### src/rtl/uart_arbiter.sv
// uart_arbiter
//   Arbitrates two requester ports onto a single UART engine. Each port may
//   ask for a transmit or a receive transfer. The arbiter issues a one-cycle
//   command pulse to the engine, waits for the matching completion pulse,
//   then acks the owning port.
//
// Ports
//   clk, rstn            : clock, synchronous active-low reset
//   req_tx0/req_rx0      : port-0 transmit / receive request (level)
//   wdata0, lock0        : port-0 transmit byte, ownership-retain request
//   ack0, rdata0         : port-0 completion pulse, received byte
//   req_tx1 .. rdata1    : same set for port 1
//   u_ready              : engine idle and able to accept a command
//   t_valid, r_valid     : transmit / receive command pulses to the engine
//   t_data               : byte to transmit, held until the transfer completes
//   r_data               : byte from the engine, valid with rx_done
//   tx_done, rx_done     : engine completion pulses
//   busy, owner          : transfer outstanding, port of current/last grant
module uart_arbiter (
  input  logic       clk,
  input  logic       rstn,
  input  logic       req_tx0,
  input  logic       req_rx0,
  input  logic [7:0] wdata0,
  input  logic       lock0,
  output logic       ack0,
  output logic [7:0] rdata0,
  input  logic       req_tx1,
  input  logic       req_rx1,
  input  logic [7:0] wdata1,
  input  logic       lock1,
  output logic       ack1,
  output logic [7:0] rdata1,
  input  logic       u_ready,
  output logic       t_valid,
  output logic       r_valid,
  output logic [7:0] t_data,
  input  logic [7:0] r_data,
  input  logic       tx_done,
  input  logic       rx_done,
  output logic       busy,
  output logic       owner
);

  typedef enum logic [1:0] {
    S_IDLE,
    S_ISSUE,
    S_WAIT
  } state_t;

  state_t     state_q;
  logic       op_tx_q;
  logic       last_grant_q;
  logic       lock_hold_q;
  logic       owner_q;
  logic       busy_q;
  logic       t_valid_q;
  logic       r_valid_q;
  logic [7:0] t_data_q;
  logic       ack0_q;
  logic       ack1_q;
  logic [7:0] rdata0_q;
  logic [7:0] rdata1_q;

  logic       want0, want1;
  logic       elig0, elig1;
  logic       lock_req, other_req;
  logic       cand_ok;
  logic       grant_ok;
  logic       grant_port;
  logic       grant_tx;
  logic [7:0] grant_wdata;
  logic       done_match;
  logic       owner_lock;

  always_comb begin
    want0     = req_tx0 | req_rx0;
    want1     = req_tx1 | req_rx1;
    // A port being acked this cycle still shows its old request level.
    elig0     = want0 & ~ack0_q;
    elig1     = want1 & ~ack1_q;
    // The locked port is always the last one granted.
    lock_req  = last_grant_q ? want1 : want0;
    other_req = last_grant_q ? want0 : want1;
    cand_ok    = 1'b0;
    grant_port = 1'b0;
    if (lock_hold_q && lock_req) begin
      // Reserve the engine for the locked port, even through its ack cycle.
      grant_port = last_grant_q;
      cand_ok    = last_grant_q ? elig1 : elig0;
    end else if (elig0 && elig1) begin
      grant_port = ~last_grant_q;
      cand_ok    = 1'b1;
    end else begin
      grant_port = elig1;
      cand_ok    = elig0 | elig1;
    end
    grant_ok    = u_ready & cand_ok;
    grant_tx    = grant_port ? req_tx1 : req_tx0;
    grant_wdata = grant_port ? wdata1 : wdata0;
    done_match  = op_tx_q ? tx_done : rx_done;
    owner_lock  = owner_q ? lock1 : lock0;
  end

  always_ff @(posedge clk) begin
    if (!rstn) begin
      state_q      <= S_IDLE;
      op_tx_q      <= 1'b0;
      last_grant_q <= 1'b1;
      lock_hold_q  <= 1'b0;
      owner_q      <= 1'b0;
      busy_q       <= 1'b0;
      t_valid_q    <= 1'b0;
      r_valid_q    <= 1'b0;
      t_data_q     <= '0;
      ack0_q       <= 1'b0;
      ack1_q       <= 1'b0;
      rdata0_q     <= '0;
      rdata1_q     <= '0;
    end else begin
      ack0_q <= 1'b0;
      ack1_q <= 1'b0;
      case (state_q)
        S_IDLE: begin
          if (grant_ok) begin
            owner_q     <= grant_port;
            op_tx_q     <= grant_tx;
            if (grant_tx) begin
              t_data_q <= grant_wdata;
            end
            t_valid_q   <= grant_tx;
            r_valid_q   <= ~grant_tx;
            busy_q      <= 1'b1;
            lock_hold_q <= 1'b0;
            state_q     <= S_ISSUE;
          end else if (lock_hold_q && !lock_req && other_req) begin
            lock_hold_q <= 1'b0;
          end
        end
        S_ISSUE: begin
          t_valid_q <= 1'b0;
          r_valid_q <= 1'b0;
          state_q   <= S_WAIT;
        end
        S_WAIT: begin
          if (done_match) begin
            if (owner_q) begin
              ack1_q <= 1'b1;
              if (!op_tx_q) begin
                rdata1_q <= r_data;
              end
            end else begin
              ack0_q <= 1'b1;
              if (!op_tx_q) begin
                rdata0_q <= r_data;
              end
            end
            busy_q       <= 1'b0;
            last_grant_q <= owner_q;
            lock_hold_q  <= owner_lock;
            state_q      <= S_IDLE;
          end
        end
        default: state_q <= S_IDLE;
      endcase
    end
  end

  assign ack0    = ack0_q;
  assign ack1    = ack1_q;
  assign rdata0  = rdata0_q;
  assign rdata1  = rdata1_q;
  assign t_valid = t_valid_q;
  assign r_valid = r_valid_q;
  assign t_data  = t_data_q;
  assign busy    = busy_q;
  assign owner   = owner_q;

endmodule

### config.mk
export PLATFORM = ihp-sg13g2
export DESIGN_NAME = uart_arbiter
export DESIGN_NICKNAME = d
export VERILOG_FILES = /design/src/rtl/uart_arbiter.sv
export SDC_FILE = /design/constraint.sdc
export NUM_CORES = 1
export LEC_CHECK = 0
export BUFFER_PORTS_ARGS = -buffer_cell sg13g2_buf_1
export CAP_MARGIN = 40
export CORE_MARGIN = 20
export CORE_UTILIZATION = 51
export DETAILED_ROUTE_END_ITERATION = 7
export PLACE_DENSITY = 0.86
export SYNTH_ARGS = -nofsm -noshare
export SYNTH_HDL_FRONTEND = slang
export SYNTH_SLANG_ARGS = --single-unit
### constraint.sdc
create_clock -name clk -period 1.75 [get_ports clk]
set_clock_uncertainty 0.2 [all_clocks]
set_input_delay 0.175 -clock clk [delete_from_list [all_inputs] [get_ports clk]]
set_output_delay 0.175 -clock clk [all_outputs]
set_load 0.1 [all_outputs]
==> flow_summary_export.csv, run 1 <==
group,metric,value,unit
detailed_routing,drc,0,
global_route,globalRouteOverflowTotal,0,
detailed_routing,vias_per_cell,5.25,
global_route,grt_start_max_net_pins,9,
yosys,ys_seq_area_share,54.8,%
sta,rsz0062_at_grt,"no",
critical_path,arrival,1.55,ns
die,core_area,5880,sq um
global_route,track_usage,7.20,%
yosys,synth_top_area_cell,"dfrbpq_1",
yosys,synth_cell_types,24,
die,die_area,14000,sq um
clock_tree,clkTransAtPathRegs,0.04,ns
sta,worstMarginPinSlew,0.448,ns
die,start_util,53.2,%
critical_path,critical_path_required,1.66,ns
yosys,ys_ff_latch,35,
sta,min_period,1.64,ns
layout,fillCellCount,296,
sta,slew_headroom,82.2,%
detailed_routing,first_pass_iters,4,
die,die_y,118,um
placement,place_hpwl,5400,um
yosys,synthesis.area,3130,sq um
detailed_routing,vias,1648,
sta,drv_fanout,0,
yosys,synth_commonest_cells,"dfrbpq_1 (35), nand2b_1 (20), inv_1 (16)",
yosys,synth-main-ff-cell,"dfrbpq_1",
yosys,syn_avg_cell_area,17.2,sq um
clock_tree,cts_buffers,9,
layout,finalNetCount,346,
clock_tree,cts_root_buf,"buf_4",
sta,period_share,93.9,%
critical_path,end_kind,"flop",
global_route,grt_pass1_wl,11000,um
clock_tree,cts_buffer_depth,2,
sta,fmax,609,MHz
yosys,ys_warn_count,1,
critical_path,critPathKind,"flop to flop",
sta,setup_viol,0,
pwr,ir_drop,7.52,mV
detailed_routing,drtIter0Drc,104,
critical_path,crit_fanout,7,
critical_path,cp-start-kind,"flop",
sta,tns,0,ns
yosys,synth_most_common_cell,"dfrbpq_1",
global_route,grt_antenna_before_repair,0,
die,rows,20,
pwr,power_density,416,nW/um^2
layout,drive_above_1_share,4.78,%
yosys,synthTopCellsByArea,"dfrbpq_1 (55%), mux2_1 (5.8%), nand2b_1 (5.8%), a221oi_1 (5.1%), a21oi_1 (4.4%)",
clock_tree,tritoncts,"built",
sta,hold_viol_final,0,
global_route,grt_pass1_vias,1711,
detailed_routing,wl_per_cell,22.4,um
detailed_routing,ant_nets,0,
yosys,yosysTopAreaCellShare,54.8,%
placement,place_inst,287,
clock_tree,clk-insertion-delay-late,0.22,ns
detailed_routing,totalWireLength,7030,um
layout,instances_no_fill,314,
die,tap_cells,0,
clock_tree,cts_sinks,35,
min_path,hold_class,"primary input to flop",
placement,io_buffer_count,64,
die,io_pins,65,
die,die_x,118,um
clock_tree,cts.htree.levels,3,
layout,diodes,0,
sta,slew_violations,0,
placement,place.gp.congestion,0.516,
yosys,syn_inst,182,
status,status,"completed",
layout,syn_to_final_growth,36.2,%
pwr,p_leak,119,nW
run,drv_cap,0,
-- power breakdown --
part	switching [mW]	internal, mW
registers	0.0146	1.12
logic	0.176	0.0776
clock network	0.186	0.197
-- cell type report --
| type | instances | area [sq um] | share of cell area [%] |
|---|---|---|---|
| Timing Repair Buffer | 92 | 780 | 18.3 |
| Inverter | 16 | 87.1 | 2.04 |
| Clock inverter | 5 | 27.2 | 0.639 |
| Sequential cell | 35 | 1720 | 40.3 |
| Tie cell | 35 | 254 | 5.96 |
| Multi-Input combinational cell | 122 | 1260 | 29.7 |
| Clock buffer | 9 | 131 | 3.07 |
-- routing by layer --
metal,part of all wire [%],GRT usage (%),wire [um]
Metal4,2.4,0,170
Metal2,60,20.7,4230
Metal5,0.071,0,5
Metal3,37,9.62,2620
-- cell usage in the layout, fill, tap and decap left out, types with 2 or more instances in the layout --
cell	n
a21o_1	3
a21oi_1	15
a221oi_1	11
and2_1	13
and3_1	2
buf_1	78
buf_2	2
buf_4	9
dfrbpq_1	34
dlygate4sd3_1	12
inv_1	21
mux2_1	10
nand2_1	15
nand2b_1	19
nor2_1	4
nor2b_1	4
nor3_1	3
nor4_1	2
o21ai_1	13
or2_1	2
tiehi	35
-- timing repair --
action                                  in CTS  in global routing
endpoints found under the setup margin       0                  5
setup buffers                                0                  1
endpoints found under the hold margin       12                  0
hold buffers                                12                  0
gates resized for setup                      0                  2
-- flip-flops by register name, indices dropped and copies added, names as in the netlist --
| name | cells |
|---|---|
| rdata0 | 8 |
| rdata1 | 8 |
| t_data | 8 |
| state_q | 2 |
| ack0 | 1 |
| ack1 | 1 |
| busy | 1 |
| last_grant_q | 1 |
| lock_hold_q | 1 |
| op_tx_q | 1 |
| owner | 1 |
| r_valid | 1 |
| t_valid | 1 |
-- final timing paths --
check / start / endpoint / slack, ns / cells past startpoint
max reg2reg: last_grant_q$_SDFFE_PN1P_ / r_valid$_SDFFE_PN0P_ / 0.11 / 8
min: wdata1[6] / t_data[6]$_SDFFE_PN0P_ / 0.01 / 3
min reg2reg: t_data[2]$_SDFFE_PN0P_ / t_data[2]$_SDFFE_PN0P_ / 0.11 / 2
max: last_grant_q$_SDFFE_PN1P_ / r_valid$_SDFFE_PN0P_ / 0.11 / 8
-- cells by family after synthesis --
logic type	Yosys count	synth area share (%)
simple gates	69	19.7
compound gates	43	14.8
flops	35	54.8
buf+inv	24	4.70
mux	10	5.80
other cells	1	0.232
-- worst max-delay path: stages, from the launching register on --
cell and delay [ns]:
dfrbpq_1 0.25, nor2b_1 0.06, a221oi_1 0.17, buf_1 0.14, a221oi_1 0.11, nand2b_2 0.15
buf_1 0.08, nor4_1 0.20, a21o_1 0.17
-- stage by stage --
step	worst slack, ns	instance area [sq um]	util (%)	hold WS, ns	total power, mW
CTS	0.119	4250	72.2	0.00578	1.78
finish	0.107	4260	72.5	0.0148	1.77
detailed placement	0.118	3890	66.2	0.0943	1.38
global route	0.0161	4260	72.5	0.0209	1.83
global placement	0.199	3890	66.2	0.0908	1.37
floorplan	0.156	3370	-	0.0605	1.32
Power figures use the tool's default switching activity.
==> run 2: changes to the inputs <==
--- a/config.mk
+++ b/config.mk
@@ -8,9 +8,10 @@
 export BUFFER_PORTS_ARGS = -buffer_cell sg13g2_buf_1
 export CAP_MARGIN = 40
 export CORE_MARGIN = 20
-export CORE_UTILIZATION = 51
+export CORE_UTILIZATION = 52
+export CTS_BUF_LIST = sg13g2_buf_8
 export DETAILED_ROUTE_END_ITERATION = 7
-export PLACE_DENSITY = 0.86
+export PLACE_DENSITY = 0.87
 export SYNTH_ARGS = -nofsm -noshare
 export SYNTH_HDL_FRONTEND = slang
 export SYNTH_SLANG_ARGS = --single-unit
==> run 2 against run 1 <==
Sequential share of layout area shrank 0.060 points. Sequential power barely moved. Global-route usage up 0.48 points. Register-to-register slack gained 0.08 ns. Final cell count is 1.6% lower. Worst setup slack improved by 0.082 ns. Clock-buffer cell count unchanged. Flip-flop and latch count unchanged. Combinational power fell by 3%. Cell area barely moved. Critical path type unchanged. Critical endpoint is now rdata0[4]$_SDFFE_PN0P_.
==> flow_summary_export.csv, run 2 (same netlist as run 1, synthesis figures left out) <==
group,metric,value,unit
status,status,"completed",
critical_path,slowest_delay,0.21,ns
detailed_routing,drtIter0Drc,80,
detailed_routing,totalWireLength,7310,um
pwr,p_leak,102,nW
layout,diodes,0,
layout,final_common_cell,"buf_1",
detailed_routing,wl_per_cell,23.7,um
critical_path,worst-path-stages,8,
die,tap_cells,0,
critical_path,crit_buf_inv,4,
clock_tree,holdBufCountCts,8,
layout,finalNetCount,341,
sta,tns,0,ns
critical_path,path_delay_family,"buffers and inverters",
die,die_area,13800,sq um
clock_tree,cts_root_buf,"buf_8",
clock_tree,clkTransAtPathRegs,0.03,ns
placement,place_hpwl,5590,um
sta,fmax,640,MHz
global_route,grt_antenna_before_repair,0,
sta,rsz0062_at_grt,"no",
detailed_routing,drc,0,
die,core_area,5550,sq um
critical_path,crit_path_frequent_cell,"buf_1",
detailed_routing,vias,1623,
die,die_x,118,um
critical_path,critical_path_required,1.60,ns
layout,fillCellCount,263,
global_route,grt_start_max_net_pins,9,
critical_path,cp-start-kind,"flop",
sta,hold_viol_final,0,
critical_path,worstPathCellList,"inv_1 > nand2_1 > nor4_1 > buf_1 > buf_1 > buf_1 > nand2b_1 > a21oi_1",
detailed_routing,vias_per_cell,5.25,
placement,place.gp.congestion,0.507,
sta,period_share,89.2,%
sta,min_period,1.56,ns
pwr,p_clk_share,30.6,%
critical_path,crit_fanout,8,
critical_path,r2r_end,"rdata0[4]$_SDFFE_PN0P_",
clock_tree,cts.htree.levels,3,
critical_path,end_kind,"flop",
global_route,globalRouteOverflowTotal,0,
sta,slew_violations,0,
clock_tree,post-cts-setup-buffers,0,
pwr,power_density,468,nW/um^2
global_route,track_usage,7.68,%
sta,setup_viol,0,
clock_tree,clk-insertion-delay-late,0.17,ns
run,drv_cap,0,
die,io_pins,65,
pwr,total_power,2.00,mW
min_path,hold_class,"primary input to flop",
pwr,pwr-share-seq,57.1,%
critical_path,critPathKind,"flop to flop",
pwr,p_comb_share,12.3,%
clock_tree,cts_resized,0,
critical_path,reg2regPathDepth,8,
min_path,worstHoldStart,"r_data[3]",
clock_tree,cts_buffer_depth,2,
min_path,worstHoldEndpoint,"rdata0[3]$_SDFFE_PN0P_",
layout,syn_to_final_growth,36.3,%
pwr,switching_share,20.8,%
layout,final_cell_mix,"buf_1 (77), dfrbpq_1 (35), tiehi (35)",
pwr,ir_drop,5.87,mV
layout,drive_above_1_share,4.21,%
detailed_routing,ant_nets,0,
critical_path,worstReg2RegStart,"state_q[0]$_SDFFE_PN0P_",
sta,drv_fanout,0,
detailed_routing,first_pass_iters,4,
pwr,internal_power,1.58,mW
critical_path,r2r_slack,0.19,ns
global_route,grt_pass1_wl,11400,um
die,rows,19,
die,die_y,118,um
placement,io_buffer_count,64,
sta,slew_headroom,82.2,%
sta,worstMarginPinSlew,0.447,ns
global_route,grt_pass1_vias,1710,
clock_tree,cts_buffers,9,
critical_path,arrival,1.41,ns
clock_tree,tritoncts,"built",
die,start_util,56.4,%
clock_tree,cts_sinks,35,
critical_path,crit_path_top_delay_cell,"dfrbpq_1",
pwr,power_switching,0.416,mW
min_path,holdPathStages,3,
## run 2: final cells by class
type | count | area [sq um] | share of cell area (%)
clock inverters | 5 | 27.2 | 0.639
repair buffers | 87 | 708 | 16.6
clock buffers | 9 | 212 | 4.98
tie cells | 35 | 254 | 5.96
inverters | 16 | 87.1 | 2.04
flip-flops and latches | 35 | 1710 | 40.2
multi-input cells | 122 | 1260 | 29.5
## run 2: worst max path at each step
| stage | slack, ns | startpoint | endpoint |
|---|---|---|---|
| final | 0.19 | state_q[0]$_SDFFE_PN0P_ | rdata0[4]$_SDFFE_PN0P_ |
| after global routing | 0.04 | state_q[0]$_SDFFE_PN0P_ | rdata0[3]$_SDFFE_PN0P_ |
| after CTS | 0.20 | lock_hold_q$_SDFFE_PN0P_ | t_data[4]$_SDFFE_PN0P_ |
| after detailed placement | 0.14 | req_tx0 | t_data[4]$_SDFFE_PN0P_ |
| after global placement | 0.21 | req_tx0 | t_data[1]$_SDFFE_PN0P_ |
| after floorplan | 0.16 | ack1$_SDFF_PN0_ | t_data[0]$_SDFFE_PN0P_ |
## run 2: power groups by stage
stage	Combinational (mW)	Sequential, mW	Clock, mW
CTS	0.244	1.14	0.623
global placement	0.228	1.15	0
global route	0.265	1.14	0.655
detailed placement	0.232	1.15	0
finish	0.246	1.14	0.612
floorplan	0.0815	1.24	0
## run 2: through the flow
step / setup slack (ns) / util, % / cells / area (sq um) / hold slack [ns]
detailed placement: 0.140 / 70.1 / 287 / 3890 / 0.0967
global placement: 0.209 / 70.0 / 286 / 3880 / 0.0917
floorplan: 0.156 / - / 216 / 3370 / 0.0605
global route: 0.0429 / 76.8 / 309 / 4260 / 0.0213
CTS: 0.195 / 76.8 / 309 / 4260 / 0.0141
finish: 0.188 / 76.8 / 309 / 4260 / 0.0119
## run 2: worst reg2reg max path, stage delays in order, from the launching register on
cell      delay, ns
dfrbpq_1       0.21
inv_1          0.09
nand2_1        0.11
nor4_1         0.17
buf_1          0.20
buf_1          0.11
buf_1          0.16
nand2b_1       0.12
a21oi_1        0.07
## run 2: metal layers
| metal | vias to the layer above | global-route usage, % | wire [um] |
|---|---|---|---|
| Metal1 | 862 | - | - |
| Metal2 | 714 | 21.5 | 4260 |
| Metal3 | 47 | 10.6 | 2780 |
| Metal4 | 0 | 0 | 276 |
| Metal5 | - | 0 | 0 |
==> run 3: changes to the inputs <==
--- a/config.mk
+++ b/config.mk
@@ -11,7 +11,9 @@
 export CORE_UTILIZATION = 52
 export CTS_BUF_LIST = sg13g2_buf_8
 export DETAILED_ROUTE_END_ITERATION = 7
+export GPL_TIMING_DRIVEN = 0
 export PLACE_DENSITY = 0.87
+export SETUP_SLACK_MARGIN = 0.5
 export SYNTH_ARGS = -nofsm -noshare
 export SYNTH_HDL_FRONTEND = slang
 export SYNTH_SLANG_ARGS = --single-unit
==> run 3 against run 2 <==
The run now ends with hold timing unresolved. Final cell count rose by 9.4%. Cell area up 7.8%. Die area unchanged. Hold slack lost 0.013 ns. Non-clock buffer count rose by 27. Largest cell class unchanged. Highest routed layer unchanged.
==> flow_summary_export.csv, run 3 (same netlist as run 1, synthesis figures left out) <==
group,metric,value,unit
detailed_routing,drc,0,
sta,drv_fanout,0,
layout,finalNetCount,368,
clock_tree,cts_buffer_depth,2,
pwr,total_power,2.08,mW
sta,setup_viol,0,
global_route,global_route.usage.metal4,1.23,%
die,die_area,13800,sq um
die,rows,19,
min_path,hold_class,"primary input to flop",
layout,final_cell_mix,"buf_1 (94), tiehi (35), dfrbpq_1 (27)",
global_route,track_usage,9.01,%
pwr,ir_drop,4.89,mV
clock_tree,tritoncts,"built",
global_route,gr-usage-metal2,24.2,%
layout,drive_above_1_share,13.0,%
sta,rsz0062_at_grt,"yes",
detailed_routing,wl_per_cell,27.0,um
clock_tree,cts_sinks,35,
run,drv_cap,0,
sta,slew_violations,0,
status,violations,"hold timing",
sta,min_period,1.69,ns
global_route,busiest_layer,"Metal2",
placement,place_inst,288,
layout,ff_latch_area,1730,sq um
sta,hold_ws,-0.00153,ns
placement,io_buffer_count,64,
detailed_routing,totalWireLength,9110,um
layout,fillCellCount,216,
die,tap_cells,0,
sta,tns,0,ns
sta,fmax,593,MHz
layout,fin_util,82.8,%
sta,slew_headroom,81.9,%
sta,period_share,96.4,%
critical_path,crit_fanout,4,
clock_tree,clk-insertion-delay-late,0.17,ns
global_route,grt_pass1_vias,1860,
status,status,"finished, violations left",
placement,place_hpwl,5330,um
layout,syn_to_final_growth,46.9,%
detailed_routing,vias,1879,
layout,final_common_cell,"buf_1",
clock_tree,cts_buffers,9,
detailed_routing,ant_nets,0,
die,die_x,118,um
critical_path,arrival,1.53,ns
detailed_routing,drtIter0Drc,97,
global_route,grt_pass1_wl,13300,um
pwr,power_density,452,nW/um^2
sta,hold_viol_final,1,
layout,diodes,0,
clock_tree,cts.htree.levels,3,
critical_path,cp-start-kind,"flop",
global_route,grt_antenna_before_repair,0,
layout,multiInputGateArea,1300,sq um
sta,worstMarginPinSlew,0.454,ns
critical_path,critical_path_required,1.60,ns
global_route,globalRouteOverflowTotal,0,
layout,instances_no_fill,338,
detailed_routing,vias_per_cell,5.56,
global_route,grt_start_max_net_pins,9,
placement,place.gp.congestion,0.511,
die,core_area,5550,sq um
clock_tree,clkTransAtPathRegs,0.03,ns
die,io_pins,65,
pwr,p_leak,92.2,nW
die,die_y,118,um
critical_path,critPathKind,"flop to flop",
die,start_util,56.4,%
clock_tree,cts_root_buf,"buf_8",
detailed_routing,first_pass_iters,4,
critical_path,end_kind,"flop",
global_route,grt_use_metal3,12.3,%
[run 3: cell types whose count changed in the layout (fill, tap and decap cells not counted), sizes merged]
cell	change
inv	+2
dlygate4sd3	-4
buf	+31
[run 3: layout make-up]
type                    instances  share of cell area, %
plain buffers                   8                   1.58
clock buffers                   9                   4.62
clock inverters                 7                  0.829
inverters                      16                   1.93
multi-input cells             122                   28.2
flip-flops and latches         35                   37.6
tie cells                      35                   5.53
repair buffers                106                   19.7
[run 3: layer usage]
metal | vias to the layer above | wire, um
Metal3 | 113 | 3340
Metal1 | 926 | -
Metal4 | 0 | 806
Metal5 | - | 0
Metal2 | 840 | 4960
[run 3: repair_timing]
item | 4_1_cts | 5_1_grt
pin swaps | 16 | 7
cloned | 0 | 0
setup buffers | 24 | 6
resized for setup | 24 | 12
hold buffers | 4 | 0
endpoints found under the hold margin | 4 | 0
setup endpoints to repair | 31 | 34
[run 3: through the flow]
step | setup WS, ns | instance area [sq um]
after floorplan | 0.282 | 3390
after global placement | -0.0361 | 3860
after detailed placement | -0.174 | 3920
after CTS | 0.252 | 4510
after global routing | -0.00569 | 4600
final | 0.0635 | 4600
[run 3: power breakdown]
part           internal (mW)  switching, mW
Clock                  0.389          0.245
Combinational         0.0999          0.199
Sequential              1.13         0.0173
Total                   1.62          0.462
[run 3: final timing paths]
| path | start | to | slack, ns | cells after the start |
|---|---|---|---|---|
| setup / recovery | lock_hold_q$_SDFFE_PN0P_ | op_tx_q$_SDFFE_PN0P_ | 0.06 | 10 |
| setup reg to reg | lock_hold_q$_SDFFE_PN0P_ | op_tx_q$_SDFFE_PN0P_ | 0.06 | 10 |
| hold reg to reg | busy$_SDFFE_PN0P_ | busy$_SDFFE_PN0P_ | 0.10 | 2 |
| hold / removal | r_data[4] | rdata0[4]$_SDFFE_PN0P_ | -0.002 | 3 |
[run 3: critical path: stages (launching register included)]
cell      delay (ns)
dfrbpq_2        0.19
nor2b_1         0.07
a221oi_1        0.21
buf_2           0.14
o21ai_1         0.14
nor3_2          0.21
buf_2           0.13
buf_2           0.07
buf_1           0.07
o21ai_1         0.06
nor2_1          0.06
